### config.mk
export PLATFORM = ihp-sg13g2
export DESIGN_NAME = pattern_gen
export DESIGN_NICKNAME = d
export VERILOG_FILES = /design/src/rtl/pattern_gen_pkg.sv /design/src/rtl/pattern_gen_bar_counter.sv /design/src/rtl/pattern_gen.sv
export SDC_FILE = /design/constraint.sdc
export NUM_CORES = 1
export LEC_CHECK = 0
export BUFFER_PORTS_ARGS = -buffer_cell sg13g2_buf_2
export CORE_MARGIN = 25
export CORE_UTILIZATION = 60
export CTS_CLUSTER_SIZE = 5
export DETAILED_ROUTE_END_ITERATION = 10
export HOLD_SLACK_MARGIN = 0.06
export PLACE_DENSITY_LB_ADDON = 0.12
export RECOVER_POWER = 100
export SYNTH_ARGS = -nofsm -noshare
export SYNTH_HDL_FRONTEND = slang
export SYNTH_SLANG_ARGS = --single-unit
### constraint.sdc
create_clock -name clk -period 3.3 [get_ports clk]
set_input_delay 0.165 -clock clk [delete_from_list [all_inputs] [get_ports clk]]
set_output_delay 0.165 -clock clk [all_outputs]
set_load 0.1 [all_outputs]
### src/rtl/pattern_gen_pkg.sv
// pattern_gen_pkg: shared types, mode encodings and the colour palette used
// by the VGA test-pattern generator and its bar counters.
package pattern_gen_pkg;

  // Runtime-selectable pattern modes
  typedef enum logic [1:0] {
    MODE_VBAR  = 2'd0,
    MODE_HBAR  = 2'd1,
    MODE_CHECK = 2'd2,
    MODE_SOLID = 2'd3
  } mode_t;

  // 3-bit palette index and bar index (at most eight bars)
  typedef logic [2:0] pal_idx_t;
  typedef logic [2:0] bar_idx_t;

  // One bit per channel; the top replicates each bit across COLOR_W
  typedef struct packed {
    logic r;
    logic g;
    logic b;
  } rgb_mask_t;

  localparam pal_idx_t PAL_BLACK = 3'd0;
  localparam pal_idx_t PAL_WHITE = 3'd1;

  // Expands a palette index into per-channel all-ones/zero flags:
  // black, white, red, green, blue, cyan, magenta, yellow
  function automatic rgb_mask_t palette_lookup(input pal_idx_t idx);
    rgb_mask_t rgb;
    case (idx)
      3'd0:    rgb = 3'b000;
      3'd1:    rgb = 3'b111;
      3'd2:    rgb = 3'b100;
      3'd3:    rgb = 3'b010;
      3'd4:    rgb = 3'b001;
      3'd5:    rgb = 3'b011;
      3'd6:    rgb = 3'b101;
      default: rgb = 3'b110;
    endcase
    return rgb;
  endfunction

endpackage

### src/rtl/pattern_gen_bar_counter.sv
// bar_counter: two-level position counter (pixel within bar, bar index).
// The pixel part advances by STEP and carries into the bar index when it
// reaches PIX_MAX; the bar index wraps after BAR_MAX bars. A load overrides
// an advance. The next-state value is exported so a consumer can act on the
// value being written at this edge (used for the scroll offset).
module bar_counter
  import pattern_gen_pkg::*;
#(
  parameter int PIX_MAX = 80,
  parameter int BAR_MAX = 8,
  parameter int STEP    = 1,
  parameter int PIX_W   = 7
) (
  input  logic             clk,
  input  logic             rst,
  input  logic             load,
  input  logic [PIX_W-1:0] load_pix,
  input  bar_idx_t         load_bar,
  input  logic             adv,
  output logic [PIX_W-1:0] pix,
  output bar_idx_t         bar,
  output logic [PIX_W-1:0] pix_nxt,
  output bar_idx_t         bar_nxt
);

  localparam logic [PIX_W:0]   STEP_X   = (PIX_W+1)'(STEP);
  localparam logic [PIX_W:0]   WRAP_X   = (PIX_W+1)'(PIX_MAX);
  localparam logic [PIX_W-1:0] WRAP_LO  = PIX_W'(PIX_MAX);
  localparam bar_idx_t         BAR_LAST = bar_idx_t'(BAR_MAX - 1);

  logic [PIX_W:0] sum;

  // Next position: load wins, otherwise step with single-subtract wrap
  always_comb begin
    sum     = {1'b0, pix} + STEP_X;
    pix_nxt = pix;
    bar_nxt = bar;
    if (load) begin
      pix_nxt = load_pix;
      bar_nxt = load_bar;
    end else if (adv) begin
      if (sum >= WRAP_X) begin
        pix_nxt = sum[PIX_W-1:0] - WRAP_LO;
        bar_nxt = (bar == BAR_LAST) ? '0 : bar + 3'd1;
      end else begin
        pix_nxt = sum[PIX_W-1:0];
      end
    end
  end

  // Position register
  always_ff @(posedge clk) begin
    if (rst) begin
      pix <= '0;
      bar <= '0;
    end else begin
      pix <= pix_nxt;
      bar <= bar_nxt;
    end
  end

endmodule

### src/rtl/pattern_gen.sv
// pattern_gen: VGA test-pattern generator driven by video_on/frame_start.
// Four modes (vertical bars, horizontal bars, checkerboard, solid cycling
// colour), mode changes only at frame_start, optional per-frame horizontal
// scroll, and registered colour/DE outputs one cycle behind video_on.
// Optional build macro PATTERN_GRID_OVERLAY_EN draws a white grid on the
// first pixel column and first line of every bar (all modes except solid).
module pattern_gen
  import pattern_gen_pkg::*;
#(
  parameter int COLOR_W     = 4,
  parameter int BAR_W       = 80,
  parameter int BAR_H       = 60,
  parameter int NUM_BARS    = 8,
  parameter int SCROLL_STEP = 1,
  parameter int FRAME_DIV   = 5
) (
  input  logic               clk,
  input  logic               rst,
  input  logic               video_on,
  input  logic               frame_start,
  input  logic [1:0]         mode_sel,
  input  logic               mode_req,
  input  logic               scroll_en,
  output logic [COLOR_W-1:0] o_r,
  output logic [COLOR_W-1:0] o_g,
  output logic [COLOR_W-1:0] o_b,
  output logic               o_de,
  output logic [1:0]         mode_cur
);

  localparam int HPIX_W = $clog2(BAR_W);
  localparam int VPIX_W = (BAR_H > 1) ? $clog2(BAR_H) : 1;
  localparam int FCNT_W = FRAME_DIV + 3;

  mode_t             mode_q, mode_d;
  mode_t             pending_q, pending_d;
  logic              mode_change;
  logic              scroll_adv;
  logic              line_end;
  logic [FCNT_W-1:0] frame_cnt;

  logic [HPIX_W-1:0] off_pix, off_pix_nxt;
  bar_idx_t          off_bar, off_bar_nxt;
  logic [HPIX_W-1:0] h_pix, h_pix_nxt, h_load_pix;
  bar_idx_t          h_bar, h_bar_nxt, h_load_bar;
  logic [VPIX_W-1:0] v_pix, v_pix_nxt;
  bar_idx_t          v_bar, v_bar_nxt;

  pal_idx_t          pix_idx;
  rgb_mask_t         pix_rgb;

  // o_de is video_on from the previous cycle, so it doubles as the
  // edge-detect history for the end of each active line
  assign line_end = o_de & ~video_on;
  assign mode_cur = mode_q;

  // Mode request bookkeeping and frame-start decisions; a request arriving
  // together with frame_start bypasses the pending register
  always_comb begin
    pending_d   = pending_q;
    mode_d      = mode_q;
    mode_change = 1'b0;
    scroll_adv  = 1'b0;
    if (mode_req) begin
      pending_d = mode_t'(mode_sel);
    end
    if (frame_start) begin
      mode_d      = mode_req ? mode_t'(mode_sel) : pending_q;
      mode_change = (mode_d != mode_q);
      scroll_adv  = !mode_change && scroll_en &&
                    ((mode_q == MODE_VBAR) || (mode_q == MODE_CHECK));
    end
  end

  // Mode, pending request and frame counter registers
  always_ff @(posedge clk) begin
    if (rst) begin
      mode_q    <= MODE_VBAR;
      pending_q <= MODE_VBAR;
      frame_cnt <= '0;
    end else begin
      mode_q    <= mode_d;
      pending_q <= pending_d;
      if (frame_start) begin
        frame_cnt <= frame_cnt + FCNT_W'(1);
      end
    end
  end

  // Scroll offset accumulator: cleared on a mode change, stepped per frame
  bar_counter #(
    .PIX_MAX (BAR_W),
    .BAR_MAX (NUM_BARS),
    .STEP    (SCROLL_STEP),
    .PIX_W   (HPIX_W)
  ) u_offset (
    .clk      (clk),
    .rst      (rst),
    .load     (mode_change),
    .load_pix ('0),
    .load_bar ('0),
    .adv      (scroll_adv),
    .pix      (off_pix),
    .bar      (off_bar),
    .pix_nxt  (off_pix_nxt),
    .bar_nxt  (off_bar_nxt)
  );

  // At frame_start the offset is being updated on the same edge, so the
  // horizontal reload takes the value being written rather than the old one
  assign h_load_pix = frame_start ? off_pix_nxt : off_pix;
  assign h_load_bar = frame_start ? off_bar_nxt : off_bar;

  // Horizontal position: reloaded at every line end and frame start
  bar_counter #(
    .PIX_MAX (BAR_W),
    .BAR_MAX (NUM_BARS),
    .STEP    (1),
    .PIX_W   (HPIX_W)
  ) u_hcnt (
    .clk      (clk),
    .rst      (rst),
    .load     (frame_start | line_end),
    .load_pix (h_load_pix),
    .load_bar (h_load_bar),
    .adv      (video_on),
    .pix      (h_pix),
    .bar      (h_bar),
    .pix_nxt  (h_pix_nxt),
    .bar_nxt  (h_bar_nxt)
  );

  // Vertical position: one step per line, cleared at frame start
  bar_counter #(
    .PIX_MAX (BAR_H),
    .BAR_MAX (NUM_BARS),
    .STEP    (1),
    .PIX_W   (VPIX_W)
  ) u_vcnt (
    .clk      (clk),
    .rst      (rst),
    .load     (frame_start),
    .load_pix ('0),
    .load_bar ('0),
    .adv      (line_end),
    .pix      (v_pix),
    .bar      (v_bar),
    .pix_nxt  (v_pix_nxt),
    .bar_nxt  (v_bar_nxt)
  );

  // Colour index selection for the current pixel
  always_comb begin
    pix_idx = PAL_BLACK;
    case (mode_q)
      MODE_VBAR:  pix_idx = h_bar;
      MODE_HBAR:  pix_idx = v_bar;
      MODE_CHECK: pix_idx = (h_bar[0] ^ v_bar[0]) ? PAL_WHITE : PAL_BLACK;
      MODE_SOLID: pix_idx = frame_cnt[FRAME_DIV+2:FRAME_DIV];
      default:    pix_idx = PAL_BLACK;
    endcase
`ifdef PATTERN_GRID_OVERLAY_EN
    if ((mode_q != MODE_SOLID) && ((h_pix == '0) || (v_pix == '0))) begin
      pix_idx = PAL_WHITE;
    end
`endif
    pix_rgb = palette_lookup(pix_idx);
  end

`ifndef PATTERN_GRID_OVERLAY_EN
  // Pixel-within-bar positions only feed the grid overlay
  logic unused_grid;
  assign unused_grid = ^{h_pix, v_pix};
`endif

  // Counter next-state taps and low frame_cnt bits are not needed here
  logic unused_taps;
  assign unused_taps = ^{h_pix_nxt, h_bar_nxt, v_pix_nxt, v_bar_nxt, frame_cnt};

  // Registered outputs; colour is blanked whenever the pixel is not active
  always_ff @(posedge clk) begin
    if (rst) begin
      o_r  <= '0;
      o_g  <= '0;
      o_b  <= '0;
      o_de <= 1'b0;
    end else begin
      o_de <= video_on;
      if (video_on) begin
        o_r <= {COLOR_W{pix_rgb.r}};
        o_g <= {COLOR_W{pix_rgb.g}};
        o_b <= {COLOR_W{pix_rgb.b}};
      end else begin
        o_r <= '0;
        o_g <= '0;
        o_b <= '0;
      end
    end
  end

endmodule
==> impl_results.md, run 1 <==
- Required time at the endpoint of the critical path: 3.39 ns
- Pin count of the biggest net entering global routing: 9
- Post-synthesis area per instance: around 16 µm²
- Critical path class: reg -> reg
- CTS clk-pin slew, worst paths: 0.04 ns
- Transition time of the tightest slew-check pin: approximately 0.44 ns
- Wire length per cell after detailed routing: 20.00 µm
- Placed wire-length estimate after detailed placement: between 5000 and 6000 µm
- Hold buffers post-CTS: 0
- Number of max-fanout violations in the final report: 0
- Number of cells upsized or downsized after cts: 0
- Number of warnings reported in the yosys synthesis log: 1
- VDD IR-drop max: 2264 µV
- Static leakage: between 0.1 and 0.15 µW
- Final total power: around 1100 µW
- Vias in the first global route: approximately 2000
- Fraction of the yosys area taken by sequential cells: 0.4901
- Fin Setup TNS: 0 ns
- Flop and latch count out of synthesis: 45
- Data arrival time at the worst-slack endpoint: 1.42 ns
- Port-buffer cells: 22
- Total DRC errors in the routed layout: 0
- Fraction of layout instances using a drive strength above 1: 0.04335
- Layout overhead on the synthesized area: 12.18%
- Antenna violations before repair: 0
- Root buffer cell: sg13g2_buf_4
- Detailed-route vias per instance: 5.616
- Utilization after layout: 0.7062
- Fmax: 0.7540 GHz
- P per Cell Area: ~210 mW/mm²
- Count of routing violations after the opening detailed-route iteration: 101
- Die area: 0.01865 mm²
- Class of the most critical hold timing path: in -> reg
- GRT Residual Overflow: 0
- Clock tree from TritonCTS: built
- Most used flip-flop cell after synthesis: sg13g2_dfrbpq_1
- Commonest cells after routing, fill and taps aside: sg13g2_dfrbpq_1 (45), sg13g2_tiehi (45), sg13g2_nor2_1 (40)
- Post-route clock period utilization: 0.4019
- Post-route antenna net violation count: 0
- Number of top-level design ports: 23
- Final hold violation count: 0
- Final Net Count: 353
- Die boundary width: 136.6 µm
- Max capacitance violation total: 0
- Category of the worst setup path launch point: flip-flop
- Worst rel slew slack: 0.8248
- Clock period minus final worst setup slack: 1.326 ns
- Final count of negative-setup-slack endpoints: 0
- CP Capture Type: flip-flop
- Maximum clock path buffer count: 2
- Clock insertion delay at the later pin of the skew report: 0.23 ns
- Row count: 22
- Initial cell density of the core: 0.6295
- Total clock buffers created by CTS: 9
- Post-detailed-routing wire length: 6921 µm
- Maximum net fanout on the critical path: 8
- Via count: slightly below 2000
- First-pass GRT wire length: about 11000 µm
- Maximum clock skew at final layout: 0.004881 ns
- Height of the die: 136.6 µm
- Clock H-tree levels: 3
- Status: finished, final reports clean
- Tap cells: 0
- Hold slack final: 0.2135 ns
- Number of inserted diodes: 0
- Netlist area before placement: 0.004498 mm²
- Setup bufs post-CTS: 0
- Post-synth cell types: 32
- Gate count of the mapped netlist: 277
- Core Area: approximately 0.0071 mm²
- Fill cells: 365
- Setup repair after global routing missed its margin: false
- DR pass1 iterations: 4
- Clk sink count: 45
- Placement Cell Area: about 0.0049 mm²
- Slew Viols, Final: 0
- Final non-filler cell area: 0.005046 mm²
- Total GRT Usage: 0.05480
- Final weighted congestion in routability-driven placement: 0.5364
## path summary, 6_finish.rpt
kind / from / to / slack (ns) / depth (start not counted)
setup / recovery: mode_cur[0]$_SDFFE_PP0P_ / u_hcnt.bar[1]$_SDFFE_PP0P_ / 1.97 / 6
hold / removal: frame_start / u_hcnt.pix[5]$_SDFFE_PP0P_ / 0.21 / 3
setup reg to reg: mode_cur[0]$_SDFFE_PP0P_ / u_hcnt.bar[1]$_SDFFE_PP0P_ / 1.97 / 6
hold reg to reg: u_vcnt.pix[5]$_SDFFE_PP0P_ / u_vcnt.pix[5]$_SDFFE_PP0P_ / 0.29 / 2
## cell usage after synthesis (3+ instances only)
cell             count  share of area
sg13g2_a21o_1        5          0.014
sg13g2_a21oi_1      17          0.034
sg13g2_a22oi_1       4         0.0096
sg13g2_and2_1        8          0.016
sg13g2_and4_1        4          0.013
sg13g2_buf_1        14          0.023
sg13g2_buf_2         5          0.010
sg13g2_dfrbpq_1     45           0.49
sg13g2_inv_1         9          0.011
sg13g2_mux2_1        6          0.024
sg13g2_nand2_1      20          0.032
sg13g2_nand2b_1      6          0.012
sg13g2_nand3_1      16          0.032
sg13g2_nand3b_1      3         0.0085
sg13g2_nand4_1       9          0.022
sg13g2_nor2_1       39          0.063
sg13g2_nor2b_1       4         0.0081
sg13g2_nor3_1        4         0.0081
sg13g2_nor4_1        3         0.0073
sg13g2_o21ai_1      10          0.020
sg13g2_or2_1         4         0.0081
sg13g2_xnor2_1      14          0.045
sg13g2_xor2_1       19          0.061
## power breakdown
group	total (µW)	internal [µW]	switching (µW)
combinational	85.5	22.2	63.3
sequential	755	748	6.67
clock	220	103	117
total	1060	873	187
## cell type report
type	count	area [µm²]	area share
multi-input combinational	202	2070	0.4103
clock buffer	9	130.6	0.02589
inverter	9	48.99	0.009709
tie	45	326.6	0.06472
clock inverter	3	16.33	0.003236
sequential	45	2205	0.4369
timing repair buffer	33	248.6	0.04926
## sequential cells by signal, indices dropped and copies added (netlist names), 2 cells and up
register      cells
frame_cnt         8
u_hcnt.pix        7
pending_q         2
u_offset.pix      7
mode_cur          2
u_vcnt.bar        3
u_hcnt.bar        3
u_offset.bar      3
u_vcnt.pix        6
## layer usage
layer	wire length [µm]	global-route usage	part of all wire
Metal4	105	0	0.015
Metal3	3363	0.09089	0.49
Metal5	0	0	0
Metal2	3452	0.1329	0.50
## worst max-delay path, stage by stage, from the launching register on
cell,delay (ns)
sg13g2_dfrbpq_1,0.22
sg13g2_nand3b_1,0.26
sg13g2_nor2_1,0.14
sg13g2_buf_1,0.18
sg13g2_nand4_1,0.16
sg13g2_xor2_1,0.14
sg13g2_o21ai_1,0.10
## kinds of logic (layout without fill, tap and decap cells)
| group | after synthesis | count (layout) | synth area share |
|---|---|---|---|
| muxes | 7 | 7 | 0.02864 |
| xor gates and xnor gates | 33 | 33 | 0.1065 |
| and+or+nand+nor | 124 | 124 | 0.2416 |
| buffers and inverters | 29 | 54 | 0.04679 |
| other | 1 | 45 | 0.001614 |
| DFF | 45 | 45 | 0.4901 |
| AOI/OAI and AO/OA | 38 | 38 | 0.08468 |
## stage by stage
step                cells  setup slack, ns
CTS                   346            1.978
finish                346            1.974
detailed placement    334            1.961
global placement      334            2.001
global route          346            1.853
floorplan             321            1.940
No activity file was read; power rests on OpenSTA's default activity.
==> run 2, diff against run 1 <==
Settings changed: CORE_UTILIZATION 60 to 59.
Clock period 3.3 ns to 1.35 ns, I/O delays scaled along.
==> run 2 against run 1 <==
Worst setup slack worse by 1.9 ns. Sequential power up 140%. Combinational power rose to 2.6 times the previous value. Largest power group unchanged.
==> impl_results.md, run 2 (synthesized netlist as in run 1, its figures left out) <==
- Maximum net fanout on the critical path: 7 (was 8)
- Placement Cell Area: 0.004982 mm² (was 0.004935 mm²)
- Setup bufs post-CTS: 0 (unchanged)
- Clock insertion delay at the later pin of the skew report: 0.24 ns (was 0.23 ns)
- Initial cell density of the core: 0.6260 (was 0.6295)
- Final non-filler cell area: 0.005160 mm² (was 0.005046 mm²)
- Clock H-tree levels: 3 (unchanged)
- Vias in the first global route: 1961 (was 2023)
- Register area: 0.002205 mm² (unchanged)
- Area taken by multi-input logic gates: 0.002074 mm² (was 0.002070 mm²)
- Final count of negative-setup-slack endpoints: 0 (unchanged)
- Maximum clock skew at final layout: 0.008364 ns (was 0.004881 ns)
- Post-detailed-routing wire length: 7153 µm (was 6921 µm)
- Clock tree from TritonCTS: built (unchanged)
- Wire length on Metal4: 135 µm (was 105 µm)
- Number of top-level design ports: 23 (unchanged)
- Number of flip-flops in the largest register: 8 (unchanged)
- Die area: 0.01885 mm² (was 0.01865 mm²)
- Biggest regs: frame_cnt: 8 flops, u_hcnt.pix: 7 flops, u_offset.pix: 7 flops (unchanged)
- Root buffer cell: sg13g2_buf_4 (unchanged)
- Setup repair after global routing missed its margin: false (unchanged)
- Final Net Count: 361 (was 353)
- Layout overhead on the synthesized area: 14.72% (was 12.18%)
- Placed wire-length estimate after detailed placement: 5629 µm (was 5519 µm)
- Total DRC errors in the routed layout: 0 (unchanged)
- Final hold violation count: 0 (unchanged)
- Commonest cells after routing, fill and taps aside: sg13g2_dfrbpq_1 (45), sg13g2_tiehi (45), sg13g2_nor2_1 (39) (was sg13g2_dfrbpq_1 (45), sg13g2_tiehi (45), sg13g2_nor2_1 (40))
- DR pass1 iterations: 4 (unchanged)
- Row count: 22 (unchanged)
- Final weighted congestion in routability-driven placement: 0.5574 (was 0.5364)
- Fill cells: 356 (was 365)
- Total GRT Usage: 0.05364 (was 0.05480)
- Post-layout worst setup margin: 0.1089 ns (was 1.974 ns)
- Slew Viols, Final: 0 (unchanged)
- Fraction of layout instances using a drive strength above 1: 0.05307 (was 0.04335)
- Metal3 layer wire length in the routed design: 3513 µm (was 3363 µm)
- Detailed-route vias per instance: 5.433 (was 5.616)
- Number of max-fanout violations in the final report: 0 (unchanged)
- Pre-CTS setup slack: 0.1252 ns (was 1.961 ns)
- CP Capture Type: flip-flop (unchanged)
- Static leakage: 0.1451 µW (was 0.1464 µW)
- Post-route clock period utilization: 0.9193
- Clk sink count: 45 (unchanged)
- Die boundary width: 137.3 µm (was 136.6 µm)
- Class of the most critical hold timing path: in -> reg (unchanged)
- Max capacitance violation total: 0 (unchanged)
- P per Cell Area: 514.7 mW/mm² (was 210.1 mW/mm²)
- Total clock buffers created by CTS: 9 (unchanged)
- Pin count of the biggest net entering global routing: 9 (unchanged)
- Height of the die: 137.3 µm (was 136.6 µm)
- VDD IR-drop max: 2837 µV (was 2264 µV)
- Wire length per cell after detailed routing: 19.98 µm (was 20.00 µm)
- Metal2 routed wirelength after detailed routing: 3503 µm (was 3452 µm)
- Fmax: 0.8058 GHz
- Data arrival time at the worst-slack endpoint: 1.36 ns (was 1.42 ns)
- Post-route antenna net violation count: 0 (unchanged)
- Count of routing violations after the opening detailed-route iteration: 117 (was 101)
- Number of inserted diodes: 0 (unchanged)
- Critical path class: in -> reg (was reg -> reg)
- Worst rel slew slack: 0.8270 (was 0.8248)
- Antenna violations before repair: 0 (unchanged)
- Maximum clock path buffer count: 2 (unchanged)
- GRT Residual Overflow: 0 (unchanged)
- Status: finished, final reports clean (unchanged)
- Required time at the endpoint of the critical path: 1.47 ns (was 3.39 ns)
- Port-buffer cells: 22 (unchanged)
- Clock period minus final worst setup slack: 1.241 ns
- First-pass GRT wire length: 11480 µm (was 11430 µm)
- Top register by number of flip-flops: frame_cnt (unchanged)
- Fin Setup TNS: 0 ns (unchanged)
- Via count: 1945 (was 1943)
- Tap cells: 0 (unchanged)
- Category of the worst setup path launch point: input pin (was flip-flop)
- Core Area: 0.007185 mm² (was 0.007145 mm²)
- CTS clk-pin slew, worst paths: 0.05 ns (was 0.04 ns)
- Transition time of the tightest slew-check pin: 0.4337 ns (was 0.4394 ns)
run 2: cell types whose count changed in the layout (fill, tap and decap cells not counted):
cell / change
sg13g2_buf_1: +7
sg13g2_buf_2: +3
sg13g2_dlygate4sd3_1: +2
sg13g2_nor2_1: -1
sg13g2_nor2_2: +1
run 2: final timing paths:
check	startpoint	to	slack [ns]	cells after the start
setup / recovery	frame_start	frame_cnt[7]$_SDFFE_PP0P_	0.11	8
hold / removal	rst	u_hcnt.pix[0]$_SDFFE_PP0P_	0.15	3
setup reg to reg	pending_q[1]$_SDFF_PP0_	u_hcnt.pix[3]$_SDFFE_PP0P_	0.12	7
hold reg to reg	u_vcnt.pix[5]$_SDFFE_PP0P_	u_vcnt.pix[5]$_SDFFE_PP0P_	0.30	2
run 2: through the flow:
| stage | total power, µW | cells | util | hold slack (ns) |
|---|---|---|---|---|
| 2_1_floorplan | 2040 | 321 | - | 0.2617 |
| 3_5_place_dp | 2087 | 340 | 0.6934 | 0.2877 |
| 3_3_place_gp | 2085 | 340 | 0.6934 | 0.2769 |
| 4_1_cts | 2682 | 357 | 0.7202 | 0.06226 |
| 6_report | 2656 | 358 | 0.7182 | 0.1525 |
| 5_1_grt | 2753 | 358 | 0.7182 | 0.1554 |
run 2: what timing repair did:
item | 4_1_cts | 5_1_grt
resized for setup | 0 | 0
hold buffers | 1 | 1
endpoints found under the hold margin | 3 | 1
run 2: final cells by class:
cell class / count / share of cell area
clock buffers: 13 / 0.03094
clock inverters: 3 / 0.003165
inverters: 9 / 0.009494
multi-input cells: 202 / 0.4019
flip-flops and latches: 45 / 0.4272
tie cells: 45 / 0.06329
repair buffers: 41 / 0.06399
run 2: critical path, stage by stage:
cell and delay, ns:
sg13g2_dlygate4sd3_1 0.35, sg13g2_buf_2 0.10, sg13g2_buf_1 0.17, sg13g2_and4_1 0.22, sg13g2_nand4_1 0.18, sg13g2_nor2_1 0.12, sg13g2_xnor2_1 0.11, sg13g2_nor2_1 0.05
run 2: report_power, final:
part           switching [µW]  internal, µW
clock                     308           285
sequential               16.0          1830
combinational             157          62.1
run 2: per-layer routing:
metal | GRT usage | part of all wire | vias to the layer above
Metal3 | 0.09254 | 0.49 | 30
Metal5 | 0 | 0 | -
Metal1 | - | - | 1071
Metal4 | 0 | 0.019 | 0
Metal2 | 0.1254 | 0.49 | 844
==> run 3, diff against run 2 <==
Settings changed: GPL_TIMING_DRIVEN set to 0.
==> run 3 against run 2 <==
Global-route usage shrank 0.067 points. Clock power fell by 9.1%. First-iteration DRC count fell by 17%. Clock skew is 0.0053 ns lower. Critical path type is now reg -> reg. Via count up 1.1%. Cell count is 2.5% higher. Combinational power up 7%. Routed wire length fell by 1.1%. Die area unchanged. Worst hold slack got worse by 0.0064 ns. Final area grew 1.8%. Core utilization rose by 1.3 points.
==> impl_results.md, run 3 (synthesized netlist as in run 1, its figures left out) <==
- Startpoint of the worst register-to-register path: pending_q[1]$_SDFF_PP0_ (unchanged)
- Clock tree from TritonCTS: built (unchanged)
- Post-route antenna net violation count: 0 (unchanged)
- Final non-filler cell area: 0.005255 mm² (was 0.005160 mm²)
- Fmax: 0.7865 GHz (was 0.8058 GHz)
- Hold slack final: 0.1461 ns (was 0.1525 ns)
- Die area: 0.01885 mm² (unchanged)
- Final Net Count: 374 (was 361)
- Wire length on Metal4: 91 µm (was 135 µm)
- Worst Hold Path Cells: 5 (was 3)
- Maximum clock path buffer count: 2 (unchanged)
- Number of cells on the worst reg-to-reg path: 7 (unchanged)
- Clock insertion delay at the later pin of the skew report: 0.22 ns (was 0.24 ns)
- Tap cells: 0 (unchanged)
- Count of routing violations after the opening detailed-route iteration: 97 (was 117)
- Total DRC errors in the routed layout: 0 (unchanged)
- DR pass1 iterations: 4 (unchanged)
- Hold path endpoint: u_hcnt.pix[0]$_SDFFE_PP0P_ (unchanged)
- Final count of negative-setup-slack endpoints: 0 (unchanged)
- VDD IR-drop max: 5731 µV (was 2837 µV)
- Wire length per cell after detailed routing: 19.28 µm (was 19.98 µm)
- CP Capture Type: flip-flop (unchanged)
- Post-Place Cells: 351 (was 340)
- Placement Cell Area: 0.005075 mm² (was 0.004982 mm²)
- Category of the worst setup path launch point: flip-flop (was input pin)
- Number of flip-flops in the largest register: 8 (unchanged)
- Placed wire-length estimate after detailed placement: 5547 µm (was 5629 µm)
- Start point of the critical path: pending_q[1]$_SDFF_PP0_ (was frame_start)
- Worst r2r dst: u_hcnt.pix[5]$_SDFFE_PP0P_ (was u_hcnt.pix[3]$_SDFFE_PP0P_)
- Final weighted congestion in routability-driven placement: 0.5658 (was 0.5574)
- Top register by number of flip-flops: frame_cnt (unchanged)
- Max capacitance violation total: 0 (unchanged)
- Die boundary width: 137.3 µm (unchanged)
- Transition time of the tightest slew-check pin: 0.4332 ns (was 0.4337 ns)
- Core Area: 0.007185 mm² (unchanged)
- Layout overhead on the synthesized area: 16.82% (was 14.72%)
- Worst rel slew slack: 0.8272 (was 0.8270)
- GRT Residual Overflow: 0 (unchanged)
- Port-buffer cells: 21 (was 22)
- Antenna violations before repair: 0 (unchanged)
- Data arrival time at the worst-slack endpoint: 1.36 ns (about the same)
- Metal3 layer wire length in the routed design: 3409 µm (was 3513 µm)
- Detailed-route vias per instance: 5.357 (was 5.433)
- Number of inserted diodes: 0 (unchanged)
- Height of the die: 137.3 µm (unchanged)
- Maximum clock skew at final layout: 0.003067 ns (was 0.008364 ns)
- Most frequent standard cell in the layout excluding fill and tap cells: sg13g2_tiehi
- Utilization after layout: 0.7313 (was 0.7182)
- Maximum net fanout on the critical path: 8 (was 7)
- Number of top-level design ports: 23 (unchanged)
- Class of the most critical hold timing path: in -> reg (unchanged)
- Pin count of the biggest net entering global routing: 9 (unchanged)
- Hold wc startpoint: frame_start (was rst)
- Final hold violation count: 0 (unchanged)
- Via count: 1966 (was 1945)
- Vias in the first global route: 2051 (was 1961)
- P per Cell Area: 498.3 mW/mm² (was 514.7 mW/mm²)
- Number of max-fanout violations in the final report: 0 (unchanged)
- Final Instance Count excl. Fillers: 367 (was 358)
- Slew Viols, Final: 0 (unchanged)
- Status: finished, final reports clean (unchanged)
- Clock period minus final worst setup slack: 1.271 ns (was 1.241 ns)
- Row count: 22 (unchanged)
- Setup repair after global routing missed its margin: true (was false)
- Area taken by multi-input logic gates: 0.002087 mm² (was 0.002074 mm²)
- Metal2 routed wirelength after detailed routing: 3573 µm (was 3503 µm)
- Slack of the worst reg-to-reg path: 0.08 ns (was 0.12 ns)
- Total clock buffers created by CTS: 9 (unchanged)
- Critical path class: reg -> reg (was in -> reg)
- Initial cell density of the core: 0.6260 (unchanged)
- Fraction of layout instances using a drive strength above 1: 0.07902 (was 0.05307)
- Commonest cells after routing, fill and taps aside: sg13g2_tiehi (45), sg13g2_dfrbpq_1 (44), sg13g2_nor2_1 (39) (was sg13g2_dfrbpq_1 (45), sg13g2_tiehi (45), sg13g2_nor2_1 (39))
- Post-detailed-routing wire length: 7074 µm (was 7153 µm)
- Static leakage: 0.1413 µW (was 0.1451 µW)
- Clk sink count: 45 (unchanged)
- Fill cells: 349 (was 356)
- First-pass GRT wire length: 11760 µm (was 11480 µm)
- Required time at the endpoint of the critical path: 1.44 ns (was 1.47 ns)
- Register area: 0.002206 mm² (was 0.002205 mm²)
- Total GRT Usage: 0.05297 (was 0.05364)
- Biggest regs: frame_cnt: 8 flops, u_hcnt.pix: 7 flops, u_offset.pix: 7 flops (unchanged)
- Root buffer cell: sg13g2_buf_4 (unchanged)
- Clock H-tree levels: 3 (unchanged)
- CTS clk-pin slew, worst paths: 0.05 ns (about the same)
- Post-route clock period utilization: 0.9418 (was 0.9193)
run 3: area by class of cell:
| class | count | area share |
|---|---|---|
| Timing Repair Buffer | 34 | 0.05318 |
| Clock inverter | 3 | 0.003108 |
| Multi-Input combinational cell | 202 | 0.3971 |
| Sequential cell | 45 | 0.4199 |
| Clock buffer | 9 | 0.02486 |
| Tie cell | 45 | 0.06215 |
| Inverter | 9 | 0.009323 |
| Buffer | 20 | 0.03039 |
run 3: worst max-delay path by stage:
stage,end,slack (ns)
4_1_cts,u_hcnt.pix[5]$_SDFFE_PP0P_,0.02
5_1_grt,u_hcnt.pix[5]$_SDFFE_PP0P_,-0.01
3_3_place_gp,u_hcnt.pix[5]$_SDFFE_PP0P_,0.06
2_1_floorplan,u_hcnt.bar[1]$_SDFFE_PP0P_,0.02
3_5_place_dp,u_hcnt.pix[4]$_SDFFE_PP0P_,-0.04
6_report,u_hcnt.pix[5]$_SDFFE_PP0P_,0.08
run 3: worst max-delay path, cell delays in order (launching register included):
cell and delay (ns):
sg13g2_dfrbpq_1 0.17, sg13g2_mux2_1 0.13, sg13g2_xnor2_1 0.15, sg13g2_buf_4 0.11, sg13g2_buf_2 0.12, sg13g2_a21oi_2 0.08
sg13g2_nand4_1 0.20, sg13g2_a221oi_1 0.18
run 3: repair_timing:
action,CTS,global route
endpoints found under the setup margin,1,12
setup buffers,0,3
hold endpoints to repair,1,0
resized for setup,0,3
cloned,0,0
hold buffers,1,0
pin swaps,1,1
run 3: layer usage:
layer,track usage,part of all wire,vias to the layer above
Metal1,-,-,1098
Metal4,0,0.013,0
Metal5,0,0,-
Metal2,0.1254,0.51,850
Metal3,0.09016,0.48,18
run 3: per-stage QoR:
step	power, µW	TNS, ns	setup slack, ns
2_1_floorplan	2040	0	0.02459
3_3_place_gp	2086	0	0.05605
3_5_place_dp	2098	-0.05708	-0.03609
4_1_cts	2631	0	0.01769
5_1_grt	2704	-0.01672	-0.01189
6_report	2618	0	0.07858
run 3: power breakdown:
part / switching, µW / internal (µW)
Clock: 287 / 252
Combinational: 162 / 72.3
Sequential: 15.4 / 1830
